$ cat src/rtl/imem_arbiter.sv
// Two-port round-robin arbiter in front of a combinational instruction memory,
// with one response register per port. Optional counters: IMEM_ARB_PERF_EN.
module imem_arbiter #(
  parameter int          MEM_AW = 12,
  parameter logic [31:0] RST_PC = 32'h0000_0000
) (
  input  logic        clk,
  input  logic        rst_n,
  input  logic        p0_req_valid,
  output logic        p0_req_ready,
  input  logic [31:0] p0_req_addr,
  output logic        p0_rsp_valid,
  input  logic        p0_rsp_ready,
  output logic [31:0] p0_rsp_data,
  output logic        p0_rsp_err,
  input  logic        p1_req_valid,
  output logic        p1_req_ready,
  input  logic [31:0] p1_req_addr,
  output logic        p1_rsp_valid,
  input  logic        p1_rsp_ready,
  output logic [31:0] p1_rsp_data,
  output logic        p1_rsp_err,
  output logic [31:0] mem_addr,
  input  logic [31:0] mem_rdata,
  output logic [31:0] perf_p0_grants,
  output logic [31:0] perf_p1_grants,
  output logic [31:0] perf_conflicts
);
  localparam int NP = 2;

  logic [NP-1:0]        req_valid, rsp_ready, elig, grant;
  logic [NP-1:0][31:0]  req_addr;
  logic [NP-1:0]        slot_valid, slot_err;
  logic [NP-1:0][31:0]  slot_data;
  logic                 last;
  logic                 addr_err;
  logic [31:0]          load_data;

  assign req_valid = {p1_req_valid, p0_req_valid};
  assign rsp_ready = {p1_rsp_ready, p0_rsp_ready};
  assign req_addr  = {p1_req_addr, p0_req_addr};

  // A slot draining this cycle can take a new request; nothing is granted in reset.
  assign elig = req_valid & (~slot_valid | rsp_ready) & {NP{rst_n}};

  always_comb begin
    grant = elig;
    if (&elig) grant = last ? 2'b01 : 2'b10;
  end

  assign p0_req_ready = grant[0];
  assign p1_req_ready = grant[1];

  always_comb begin
    mem_addr = RST_PC;
    if (grant[0]) mem_addr = req_addr[0];
    if (grant[1]) mem_addr = req_addr[1];
  end

  assign addr_err  = (mem_addr[1:0] != 2'b00) || ((mem_addr >> (MEM_AW + 2)) != 32'd0);
  assign load_data = addr_err ? 32'd0 : mem_rdata;

  always_ff @(posedge clk or negedge rst_n) begin
    if (!rst_n)      last <= 1'b1;
    else if (|grant) last <= grant[1];
  end

  always_ff @(posedge clk or negedge rst_n) begin
    if (!rst_n) begin
      slot_valid <= '0;
      slot_err   <= '0;
      slot_data  <= '0;
    end else begin
      for (int i = 0; i < NP; i++) begin
        if (grant[i]) begin
          slot_valid[i] <= 1'b1;
          slot_data[i]  <= load_data;
          slot_err[i]   <= addr_err;
        end else if (rsp_ready[i]) begin
          slot_valid[i] <= 1'b0;
        end
      end
    end
  end

  assign p0_rsp_valid = slot_valid[0];
  assign p0_rsp_data  = slot_data[0];
  assign p0_rsp_err   = slot_err[0];
  assign p1_rsp_valid = slot_valid[1];
  assign p1_rsp_data  = slot_data[1];
  assign p1_rsp_err   = slot_err[1];

`ifdef IMEM_ARB_PERF_EN
  logic [31:0] cnt_g0, cnt_g1, cnt_cf;

  // Saturating event counters.
  always_ff @(posedge clk or negedge rst_n) begin
    if (!rst_n) begin
      cnt_g0 <= '0;
      cnt_g1 <= '0;
      cnt_cf <= '0;
    end else begin
      if (grant[0] && cnt_g0 != '1) cnt_g0 <= cnt_g0 + 32'd1;
      if (grant[1] && cnt_g1 != '1) cnt_g1 <= cnt_g1 + 32'd1;
      if ((&elig) && cnt_cf != '1)  cnt_cf <= cnt_cf + 32'd1;
    end
  end

  assign perf_p0_grants = cnt_g0;
  assign perf_p1_grants = cnt_g1;
  assign perf_conflicts = cnt_cf;
`else
  assign perf_p0_grants = 32'd0;
  assign perf_p1_grants = 32'd0;
  assign perf_conflicts = 32'd0;
`endif

endmodule

$ cat config.mk
export PLATFORM = ihp-sg13g2
export DESIGN_NAME = imem_arbiter
export DESIGN_NICKNAME = d
export VERILOG_FILES = /design/src/rtl/imem_arbiter.sv
export SDC_FILE = /design/constraint.sdc
export NUM_CORES = 1
export LEC_CHECK = 0
export ABC_AREA = 1
export BUFFER_PORTS_ARGS = -buffer_cell sg13g2_buf_2
export CORE_MARGIN = 30
export CORE_UTILIZATION = 40
export DETAILED_ROUTE_END_ITERATION = 7
export PLACE_DENSITY = 0.76
export SYNTH_ARGS = -nofsm -noshare
export SYNTH_HDL_FRONTEND = slang
export SYNTH_SLANG_ARGS = --single-unit
$ cat constraint.sdc
create_clock -name clk -period 2.05 [get_ports clk]
set_clock_uncertainty 0.05 [all_clocks]
set_input_delay 0.41 -clock clk [delete_from_list [all_inputs] [get_ports clk]]
set_output_delay 0.41 -clock clk [all_outputs]
set_load 0.03 [all_outputs]
==> metrics.md, run 1 <==
| Metric | Value |
|---|---|
| Outcome | `finished with violations` |
| Violated checks | `max-fanout violations` |
| Critical R2R Capture | `p0_rsp_data[13]` |
| CTS buffer count | `17` |
| Full die area | `0.03806 mm^2` |
| Global-route wire length before repair | `approximately 35000 um` |
| Leakage | `approximately 550 nW` |
| Slew Limit Headroom | `90.77%` |
| Most common cell in the synthesized netlist | `nand2_1` |
| Largest cells by area after synthesis | `dfrbpq_1 (46%), nand2_1 (17%), buf_1 (11%)` |
| Hold EP | `p1_rsp_data[2]` |
| GRT Metal3 Usage | `15.98%` |
| Cell Rows | `35` |
| Worst r2r path cells | `14` |
| Cts hold-fix bufs | `0` |
| H-tree levels | `4` |
| Min cycle time layout | `1.917 ns` |
| Nets | `between 900 and 1000` |
| Crit Path Class | `in2out` |
| Post-route ant nets | `0` |
| Critical Path RT | `1.59 ns` |
| Diodes inserted | `0` |
| Final clock period utilization by the worst path | `93.53%` |
| Yosys top cell by area | `dfrbpq_1` |
| Distinct cells, synth | `19` |
| Design Area, Final | `~0.0099 mm^2` |
| CTS Buffer Depth | `2` |
| Crit-path max FO | `8` |
| Flops & latches, synth | `~70` |
| Wl on Metal2 | `11030 um` |
| Synth Instances | `535` |
| I/O Buffers | `203` |
| Final Hold Viols | `0` |
| Hold Path Origin | `mem_rdata[2]` |
| CTS tree | `built` |
| Multi-input logic area | `0.002546 mm^2` |
| Post-route setup TNS | `0 ns` |
| Register Area | `0.003380 mm^2` |
| Final HPWL DP | `around 22000 um` |
| Synth top area share | `between 40 and 50%` |
| Congestion Overflow GR | `0` |
| Final Util | `between 50% and 60%` |
| Filler cells | `between 1000 and 1500` |
| CP Capture Type | `primary output` |
| Reg2reg start | `slot_valid[1]` |
| Hold path cells | `3` |
| Synth cell count leaders | `nand2_1 (166), buf_1 (114), dfrbpq_1 (69)` |
| Drt pass-1 iters | `4` |
| Crit path max-delay cell type | `buf_2` |
| Metal2 GRT Util | `between 10% and 20%` |
| Least-Margin Pin Slew | `0.2315 ns` |
| PwrDens | `roughly 360 mW/mm^2` |
| Crit path cell chain | `buf_2, nand2_1, a21oi_1, buf_2, buf_2, buf_1, nand3_1, o21ai_1, buf_1, buf_2` |
| TAP cells | `0` |
| Reg clk slew, reported paths | `0.03 ns` |
| Mapped Avg Cell Area | `13.64 um^2` |
| Drc violations | `0` |
| Tot GR Track Use | `under 10%` |
| Type of origin of the critical path | `primary input` |
| DIE WIDTH | `195.1 um` |
| CP max stage delay | `~0.14 ns` |
| Die height | `195.1 um` |
| DR WL Metal3 | `13310 um` |
| Max-fanout violation count | `1` |
| Clk Latency, worst-skew pair | `approximately 0.33 ns` |
| CTS root buf | `buf_4` |
| Post-Syn Area | `about 0.0073 mm^2` |
| Setup-failing EPs final | `0` |
| Peak supply drop | `0.007347 V` |
| Ys Warns | `1` |
| Synth Flop Type | `dfrbpq_1` |
| Final Routed Wirelength | `24800 um` |
| Fraction of layout cells with a size suffix above 1 | `31.03%` |
| Min-Delay Path Class | `in2reg` |
| Largest net degree at the start of global routing | `17` |
| Final RePlAce weighted congestion | `about 0.64` |
| CP Data Arrival Time | `1.46 ns` |
| Placed insts | `just under 800` |
| Vias/cell | `5.099` |
| RSZ-0062 raised after global routing | `false` |
| Maxcap violations | `0` |
| Layout Cells excl Fill | `809` |
| CP most frequent cell | `buf_2` |
| DR vias | `4125` |
| GR peak layer | `Metal2` |
| Wire length on Metal4 | `~460 um` |
| Pins Over Slew Limit | `0` |
| 1st-iter DRT viols | `177` |
| Starting Density | `41.05%` |
| Fmax | `0.5216 GHz` |
| Hold WS | `0.2042 ns` |
| DP Area | `0.009482 mm^2` |
| Core area | `~0.018 mm^2` |
| Initial antenna violation count | `0` |
| CTS sink count | `69` |
| Io pins | `300` |
| Grt Metal4 use | `0.01142%` |
| Drt wl/cell | `30.66 um` |
| Worst R2R Setup Slack | `0.38 ns` |
| Vias in the first global route | `roughly 4500` |
| Register area share after synthesis | `46.31%` |
| Synthesis-to-layout area growth | `36.29%` |
-- per-stage QoR --
step | power, mW | setup WS, ns
after floorplan | 2.373 | 0.2169
after global placement | 2.590 | 0.06582
after detailed placement | 2.600 | 0.01888
after CTS | 3.591 | 0.04943
after global routing | 3.716 | 0.01984
final | 3.591 | 0.1327
-- report_power, final --
part / internal [mW] / total (mW) / switching [mW]
Combinational: 0.232 / 0.701 / 0.469
Sequential: 1.88 / 1.90 / 0.0169
Clock: 0.603 / 0.990 / 0.386
Total: 2.72 / 3.59 / 0.872
-- logic make-up after synthesis --
family	count (synthesis)	synth area share, %
AOI/OAI and AO/OA	27	3.430
DFF	69	46.31
other	1	0.09943
and+or+nand+nor	274	31.42
buffers and inverters	164	18.74
-- per-layer routing --
layer   up-vias  share of wire, %
Metal2     1898                44
Metal3       77                54
Metal5        -                 0
Metal4        0               1.8
Metal1     2150                 -
-- cells in the final DEF, fill, tap and decap left out, types with 5 or more instances in the layout --
master and instances:
o21ai_1 25, buf_1 56, buf_4 5, buf_2 210, dfrbpq_1 69, tielo 96
nand3_1 30, inv_1 41, nor2_1 10, buf_8 30, nand4_1 64, nand2_1 166
-- worst max-delay path, delay by kind of cell --
family	cells	cell delay [ns]
simple gates	2	0.17
buf+inv	6	0.69
compound gates	2	0.19
-- cell type report --
cell class | instances | share of cell area (%)
clock inverter | 11 | 0.6019
clock buffer | 17 | 3.939
sequential | 69 | 33.98
tie | 96 | 7.003
inverter | 31 | 1.751
timing repair buffer | 284 | 27.14
multi-input combinational | 301 | 25.59
-- flip-flops by register name, indices dropped and copies added (netlist names) --
register	flops
p0_rsp_data	32
last	1
slot_err	2
slot_valid	2
p1_rsp_data	32
-- worst max-delay path by stage --
stage	startpoint	end	slack, ns	cells after the start
global placement	rst_n	p1_rsp_data[14]	0.07	14
detailed placement	rst_n	p1_rsp_data[13]	0.02	16
global route	rst_n	mem_addr[27]	0.02	10
floorplan	p0_rsp_ready	mem_addr[10]	0.22	9
finish	rst_n	mem_addr[27]	0.13	10
CTS	slot_valid[0]	mem_addr[10]	0.05	9
-- repair_timing --
item,CTS,global route
resized for setup,0,2
setup endpoints to repair,0,12
setup buffers,0,1
No activity file was read; power rests on OpenSTA's default activity.
==> inputs of run 2 (changes only) <==
CORE_UTILIZATION = 35   (was 40)
PLACE_DENSITY = 0.68   (was 0.76)
==> run 2 against run 1 <==
Against the previous run: the flow still finishes with violations (max-fanout violations); highest routed layer unchanged; sequential power hardly changed; register-to-register slack got worse by 0.02 ns; critical endpoint is now mem_addr[3]; cell count shrank 0.62%; routed wire length decreased by 0.47%; critical path type unchanged; core utilization fell by 7.1 points; largest cell class unchanged; global-route usage is 0.73 points lower; count of clock-buffer cells in the layout unchanged; clock power is 68% higher; non-clock buffer count decreased by 5.
==> metrics.md, run 2 (synthesis results as in run 1) <==
| Metric | Value |
|---|---|
| CP Capture Type | `primary output` |
| Final clock period utilization by the worst path | `92.60% (-0.93 points)` |
| Congestion Overflow GR | `0 (unchanged)` |
| Tot GR Track Use | `7.675% (-0.73 points)` |
| CTS Buffer Depth | `2 (unchanged)` |
| Slew Limit Headroom | `90.30% (-0.46 points)` |
| CTS root buf | `buf_8` |
| Most frequent cells in the layout | `buf_2 (212), nand2_1 (166), tielo (96)` |
| Type of origin of the critical path | `primary input` |
| CP Data Arrival Time | `1.44 ns (-0.02 ns)` |
| Starting Density | `35.29% (-5.8 points)` |
| Register Area | `0.003380 mm^2 (unchanged)` |
| RSZ-0062 raised after global routing | `false` |
| Synthesis-to-layout area growth | `38.30%` |
| 1st-iter DRT viols | `158 (-11%)` |
| TAP cells | `0 (unchanged)` |
| Most common library cell in the layout ignoring fill and taps | `buf_2` |
| Cell Rows | `38 (+8.6%)` |
| Cts hold-fix bufs | `0 (unchanged)` |
| Leakage | `723.2 nW (+32%)` |
| Drt pass-1 iters | `4 (unchanged)` |
| Pins Over Slew Limit | `0 (unchanged)` |
| Violated checks | `max-fanout violations` |
| Final HPWL DP | `21390 um (-2.2%)` |
| Die height | `204.4 um (+4.8%)` |
| Full die area | `0.04179 mm^2 (+9.8%)` |
| Placed insts | `776 (-0.51%)` |
| Final RePlAce weighted congestion | `0.6468 (+0.54%)` |
| Min-Delay Path Class | `reg2reg` |
| Drc violations | `0 (unchanged)` |
| Peak supply drop | `0.007266 V (-1.1%)` |
| Crit Path Class | `in2out` |
| Nets | `897 (-0.55%)` |
| Outcome | `finished with violations` |
| Largest net degree at the start of global routing | `17 (unchanged)` |
| Post-route setup TNS | `0 ns (unchanged)` |
| I/O Buffers | `203 (unchanged)` |
| Post-route ant nets | `0 (unchanged)` |
| Post-CTS setup buffers | `0 (unchanged)` |
| DIE WIDTH | `204.4 um (+4.8%)` |
| Crit-path max FO | `7 (-1)` |
| Setup-failing EPs final | `0 (unchanged)` |
| Global-route wire length before repair | `34190 um (-1.9%)` |
| Crit path cell chain | `buf_2, nand2_1, inv_1, nand3_1, nand2_2, buf_1, buf_1, o21ai_1, buf_2` |
| Diodes inserted | `0 (unchanged)` |
| Core area | `0.02068 mm^2 (+16%)` |
| Final Routed Wirelength | `24690 um (-0.47%)` |
| Crit path buffers/inverters | `5 (-1)` |
| Fmax | `0.5268 GHz (+1.0%)` |
| Initial antenna violation count | `0 (unchanged)` |
| Multi-input logic area | `0.002544 mm^2 (about the same)` |
| CTS buffer count | `17 (unchanged)` |
| Vias in the first global route | `4292 (-4.3%)` |
| Min cycle time layout | `1.898 ns (-0.01900 ns)` |
| Max-fanout violation count | `1 (unchanged)` |
| Maxcap violations | `0 (unchanged)` |
| H-tree levels | `4 (unchanged)` |
| Critical Path RT | `1.59 ns (about the same)` |
| Top delay family on crit path | `buffers and inverters` |
| Filler cells | `1247 (+22%)` |
| Final Hold Viols | `0 (unchanged)` |
| Least-Margin Pin Slew | `0.2431 ns (+0.01157 ns)` |
| Drt wl/cell | `30.70 um (+0.15%)` |
| Io pins | `300 (unchanged)` |
| CTS tree | `built` |
| DR vias | `4039 (-2.1%)` |
| Clk Latency, worst-skew pair | `0.29 ns (-0.04 ns)` |
| Reg clk slew, reported paths | `0.03 ns (about the same)` |
| Vias/cell | `5.024 (-1.5%)` |
| Post-CTS sizing | `0 (unchanged)` |
| Fraction of layout cells with a size suffix above 1 | `29.73% (-1.3 points)` |
| Crit path max-delay cell type | `buf_1` |
| CTS sink count | `69 (unchanged)` |
| PwrDens | `417.4 mW/mm^2 (+16%)` |
| Layout Cells excl Fill | `804 (-0.62%)` |
| CP max stage delay | `0.23 ns (+0.09 ns)` |
[run 2: changes by cell type in the layout (fill, tap and decap cells not counted)]
cell | before | now
and2_1 | 0 | 1
and2_2 | 1 | 0
buf_1 | 56 | 62
buf_16 | 0 | 16
buf_2 | 210 | 212
buf_4 | 5 | 0
buf_8 | 30 | 6
[run 2: worst register-to-register path: cells and delay by family, from the launching register on]
family,cells,stage delay (ns)
buffers and inverters,4,0.52
AO/OA/AOI/OAI,1,0.09
flip-flops,1,0.20
AND/OR/NAND/NOR,8,0.72
[run 2: final cells by class]
| class | count | share of cell area (%) |
|---|---|---|
| clock inverters | 11 | 0.5931 |
| repair buffers | 279 | 24.68 |
| flip-flops and latches | 69 | 33.48 |
| clock buffers | 17 | 7.423 |
| tie cells | 96 | 6.902 |
| multi-input cells | 301 | 25.20 |
| inverters | 31 | 1.725 |
[run 2: per-layer routing]
| metal | wire length, um | vias up | global-route usage [%] |
|---|---|---|---|
| Metal1 | - | 2141 | - |
| Metal2 | 11180 | 1844 | 16.14 |
| Metal3 | 13250 | 54 | 14.57 |
| Metal4 | 248 | 0 | 0.07367 |
| Metal5 | 0 | - | 0 |
[run 2: final timing paths]
| path | cells after the start | slack [ns] | start | to |
|---|---|---|---|---|
| worst min register to register | 2 | 0.24 | p1_rsp_data[28] | p1_rsp_data[28] |
| min in group asynchronous | 2 | 0.44 | rst_n | slot_valid[0] |
| worst min-delay path | 2 | 0.24 | p1_rsp_data[28] | p1_rsp_data[28] |
| worst max register to register | 13 | 0.36 | slot_valid[0] | p0_rsp_data[5] |
| worst max-delay path | 9 | 0.15 | rst_n | mem_addr[3] |
| max in group asynchronous | 6 | 0.53 | rst_n | p1_rsp_data[23] |
[run 2: metrics by stage]
stage / total power, mW / util, % / worst slack [ns] / hold slack [ns] / area [um^2]
after floorplan: 2.373 / - / 0.2169 / 0.2427 / 7989
after global placement: 2.552 / 44.89 / 0.04293 / 0.2319 / 9286
after detailed placement: 2.553 / 44.89 / 0.04890 / 0.2324 / 9286
after CTS: 4.226 / 48.81 / 0.1198 / 0.2204 / 10100
after global routing: 4.357 / 48.81 / 0.02618 / 0.2241 / 10100
final: 4.213 / 48.81 / 0.1517 / 0.2392 / 10100
[run 2: where the power goes]
part / switching (mW) / total, mW / internal, mW
logic: 0.456 / 0.650 / 0.194
clock network: 0.479 / 1.66 / 1.18
registers: 0.0159 / 1.90 / 1.89
total: 0.950 / 4.21 / 3.26
==> inputs of run 3 (changes only) <==
ABC_AREA = unset   (was 1)
PLACE_DENSITY = 0.69   (was 0.68)
==> run 3 against run 2 <==
Against the previous run: the run still ends with max-fanout violations unresolved; critical path depth rose by 2; sequential share of layout area grew 0.62 points; cell count shrank 5.2%; setup slack worse by 0.071 ns; cell area is 1.8% lower; largest cell class unchanged.
==> metrics.md, run 3 <==
| Metric | Value |
|---|---|
| P_int | `3.725 mW (+14%)` |
| Diodes inserted | `0 (unchanged)` |
| Most common library cell in the layout ignoring fill and taps | `buf_2` |
| Max-fanout violation count | `1 (unchanged)` |
| Vias in the first global route | `4089 (-4.7%)` |
| Final Hold Viols | `0 (unchanged)` |
| Synth top area share | `48.84% (+2.5 points)` |
| Switching power | `1.371 mW (+44%)` |
| Comb pwr share | `23.1% (+7.7 points)` |
| Type of origin of the critical path | `primary input` |
| Flops & latches, synth | `69 (unchanged)` |
| Post-Place Setup Slack | `-0.04851 ns (-0.09741 ns)` |
| Pins Over Slew Limit | `0 (unchanged)` |
| CTS buffer count | `17 (unchanged)` |
| Synth Instances | `499 (-6.7%)` |
| DP Area | `0.009063 mm^2 (-2.4%)` |
| Global-route wire length before repair | `34730 um (+1.6%)` |
| CTS tree | `built` |
| Mapped Avg Cell Area | `13.87 um^2 (+1.7%)` |
| CTS root buf | `buf_8` |
| Grt Metal4 use | `0.1112% (+0.038 points)` |
| 1st-iter DRT viols | `269 (+70%)` |
| Slew Limit Headroom | `75.27% (-15 points)` |
| Peak supply drop | `0.007124 V (-1.9%)` |
| Drt wl/cell | `33.44 um (+8.9%)` |
| I/O Buffers | `203 (unchanged)` |
| Most common cell in the synthesized netlist | `buf_1` |
| Synth cell count leaders | `buf_1 (120), nand2_1 (73), inv_1 (71)` |
| Final HPWL DP | `22220 um (+3.9%)` |
| Clk Latency, worst-skew pair | `0.29 ns (about the same)` |
| PnR worst setup slack | `0.08082 ns (-0.07084 ns)` |
| CP max stage delay | `0.21 ns (-0.02 ns)` |
| Leakage | `672.7 nW (-7.0%)` |
| Crit Path Class | `in2out` |
| Drc violations | `0 (unchanged)` |
| Crit path max-delay cell type | `a221oi_1` |
| Post-Syn Area | `0.006922 mm^2 (-5.2%)` |
| Final clock period utilization by the worst path | `96.06% (+3.5 points)` |
| Fmax | `0.5078 GHz (-3.6%)` |
| DR vias | `3867 (-4.3%)` |
| Min-Delay Path Class | `reg2reg` |
| Metal2 GRT Util | `16.61% (+0.47 points)` |
| Cts hold-fix bufs | `0 (unchanged)` |
| H-tree levels | `4 (unchanged)` |
| Tot GR Track Use | `8.277% (+0.60 points)` |
| Ys Warns | `1 (unchanged)` |
| Synthesis-to-layout area growth | `43.20%` |
| Full die area | `0.04025 mm^2 (-3.7%)` |
| Initial antenna violation count | `0 (unchanged)` |
| Violated checks | `max-fanout violations` |
| CTS Buffer Depth | `2 (unchanged)` |
| Yosys top cell by area | `dfrbpq_1` |
| Placed insts | `733 (-5.5%)` |
| Sequential share of power | `44.2% (-0.9 points)` |
| Nets | `855 (-4.7%)` |
| Core area | `0.01960 mm^2 (-5.2%)` |
| Largest net degree at the start of global routing | `17 (unchanged)` |
| GR peak layer | `Metal2` |
| Congestion Overflow GR | `0 (unchanged)` |
| Design Area, Final | `0.009912 mm^2 (-1.8%)` |
| Crit-path max FO | `8 (+1)` |
| Sw Ratio | `26.90% (+4.3 points)` |
| Synth Flop Type | `dfrbpq_1` |
| Register area share after synthesis | `48.84% (+2.5 points)` |
| CP Capture Type | `primary output` |
| Final Routed Wirelength | `25480 um (+3.2%)` |
| CTS sink count | `69 (unchanged)` |
| Drt pass-1 iters | `4 (unchanged)` |
| Post-route setup TNS | `0 ns (unchanged)` |
| Min cycle time layout | `1.969 ns (+0.07084 ns)` |
| Fraction of layout cells with a size suffix above 1 | `31.23% (+1.5 points)` |
| Hold WS | `0.2332 ns (-0.005985 ns)` |
| GRT Metal3 Usage | `16.31% (+1.7 points)` |
| Io pins | `300 (unchanged)` |
| Largest cells by area after synthesis | `dfrbpq_1 (49%), buf_1 (13%), o21ai_1 (8.9%)` |
| Layout Cells excl Fill | `762 (-5.2%)` |
| Least-Margin Pin Slew | `0.6200 ns (+0.3769 ns)` |
| Die height | `200.6 um (-1.9%)` |
| Clock Power Share | `32.7% (-6.7 points)` |
| TAP cells | `0 (unchanged)` |
| Vias/cell | `5.075 (+1.0%)` |
| Cell Rows | `37 (-2.6%)` |
| Starting Density | `35.31% (about the same)` |
| PwrDens | `514.1 mW/mm^2 (+23%)` |
| Setup-failing EPs final | `0 (unchanged)` |
| DIE WIDTH | `200.6 um (-1.9%)` |
| Critical Path RT | `1.59 ns (about the same)` |
| Crit path cell chain | `buf_2, nand2b_2, a221oi_1, buf_8, nand2_2, inv_2, buf_8, buf_4, a22oi_1, inv_1, buf_2` |
| Post-route ant nets | `0 (unchanged)` |
| Reg clk slew, reported paths | `0.03 ns (about the same)` |
| Most frequent cells in the layout | `buf_2 (205), tielo (96), inv_1 (81)` |
| Filler cells | `1153 (-7.5%)` |
| CP Data Arrival Time | `1.51 ns (+0.07 ns)` |
| Outcome | `finished with violations` |
| Maxcap violations | `0 (unchanged)` |
| Distinct cells, synth | `20 (+1)` |
| Final RePlAce weighted congestion | `0.6919 (+7.0%)` |
==> run 3: changes by cell type in the layout (fill, tap and decap cells not counted), sizes merged, moves of 4 or more <==
cell,before,now
nand2,167,74
nand3,30,0
or3,0,32
nor2,11,3
nor4,0,8
nand4,64,2
inv,42,83
a22oi,0,34
buf,296,280
o21ai,25,68
and2,1,5
==> run 3: power by group through the flow <==
stage | sequential, mW | clock [mW] | combinational (mW)
finish | 2.25 | 1.67 | 1.18
global route | 2.27 | 1.75 | 1.28
CTS | 2.26 | 1.70 | 1.17
detailed placement | 2.27 | 0 | 1.16
global placement | 2.27 | 0 | 1.15
floorplan | 2.48 | 0 | 0.479
==> run 3: worst paths after layout <==
check | start | end | slack, ns | depth (start not counted)
hold / removal | p0_rsp_data[21] | p0_rsp_data[21] | 0.23 | 2
setup / recovery | p0_rsp_ready | mem_addr[4] | 0.08 | 11
max in group asynchronous | rst_n | p1_rsp_data[10] | 0.60 | 5
setup reg to reg | last | p0_rsp_data[16] | 0.29 | 8
min in group asynchronous | rst_n | p0_rsp_data[25] | 0.53 | 2
hold reg to reg | p0_rsp_data[21] | p0_rsp_data[21] | 0.23 | 2
==> run 3: logic make-up (layout without fill, tap and decap cells) <==
family / Yosys count / count (layout) / share of synthesized area (%)
buf+inv: 195 / 363 / 19.30
simple gates: 128 / 128 / 16.83
other cells: 1 / 96 / 0.1049
flops: 69 / 69 / 48.84
compound gates: 106 / 106 / 14.93
==> run 3: per-layer routing <==
| layer | share of wire (%) | up-vias | wire [um] |
|---|---|---|---|
| Metal2 | 41 | 1787 | 10520 |
| Metal1 | - | 2009 | - |
| Metal4 | 2.6 | 0 | 666 |
| Metal5 | 0 | - | 0 |
| Metal3 | 56 | 71 | 14290 |
==> run 3: timing repair <==
item / 4_1_cts / 5_1_grt
setup buffers: 0 / 1
endpoints found under the hold margin: 0 / 0
gates resized for setup: 0 / 8
endpoints found under the setup margin: 0 / 14
==> run 3: layout make-up <==
cell class | instances | area, um^2 | area share [%]
Clock buffer | 17 | 749.3 | 7.560
Clock inverter | 11 | 59.88 | 0.6041
Inverter | 72 | 395.5 | 3.990
Multi-Input combinational cell | 234 | 2199 | 22.19
Sequential cell | 69 | 3380 | 34.10
Tie cell | 96 | 696.7 | 7.029
Timing Repair Buffer | 263 | 2431 | 24.53
==> run 3: critical path, delay by kind of cell <==
kind | cells | cell delay [ns]
AO/OA/AOI/OAI | 2 | 0.29
buffers and inverters | 7 | 0.64
AND/OR/NAND/NOR | 2 | 0.18
==> run 3: metrics by stage <==
stage	power, mW	util [%]
finish	5.096	50.56
global route	5.296	50.56
CTS	5.118	50.36
detailed placement	3.433	46.23
global placement	3.411	46.23
floorplan	2.956	-
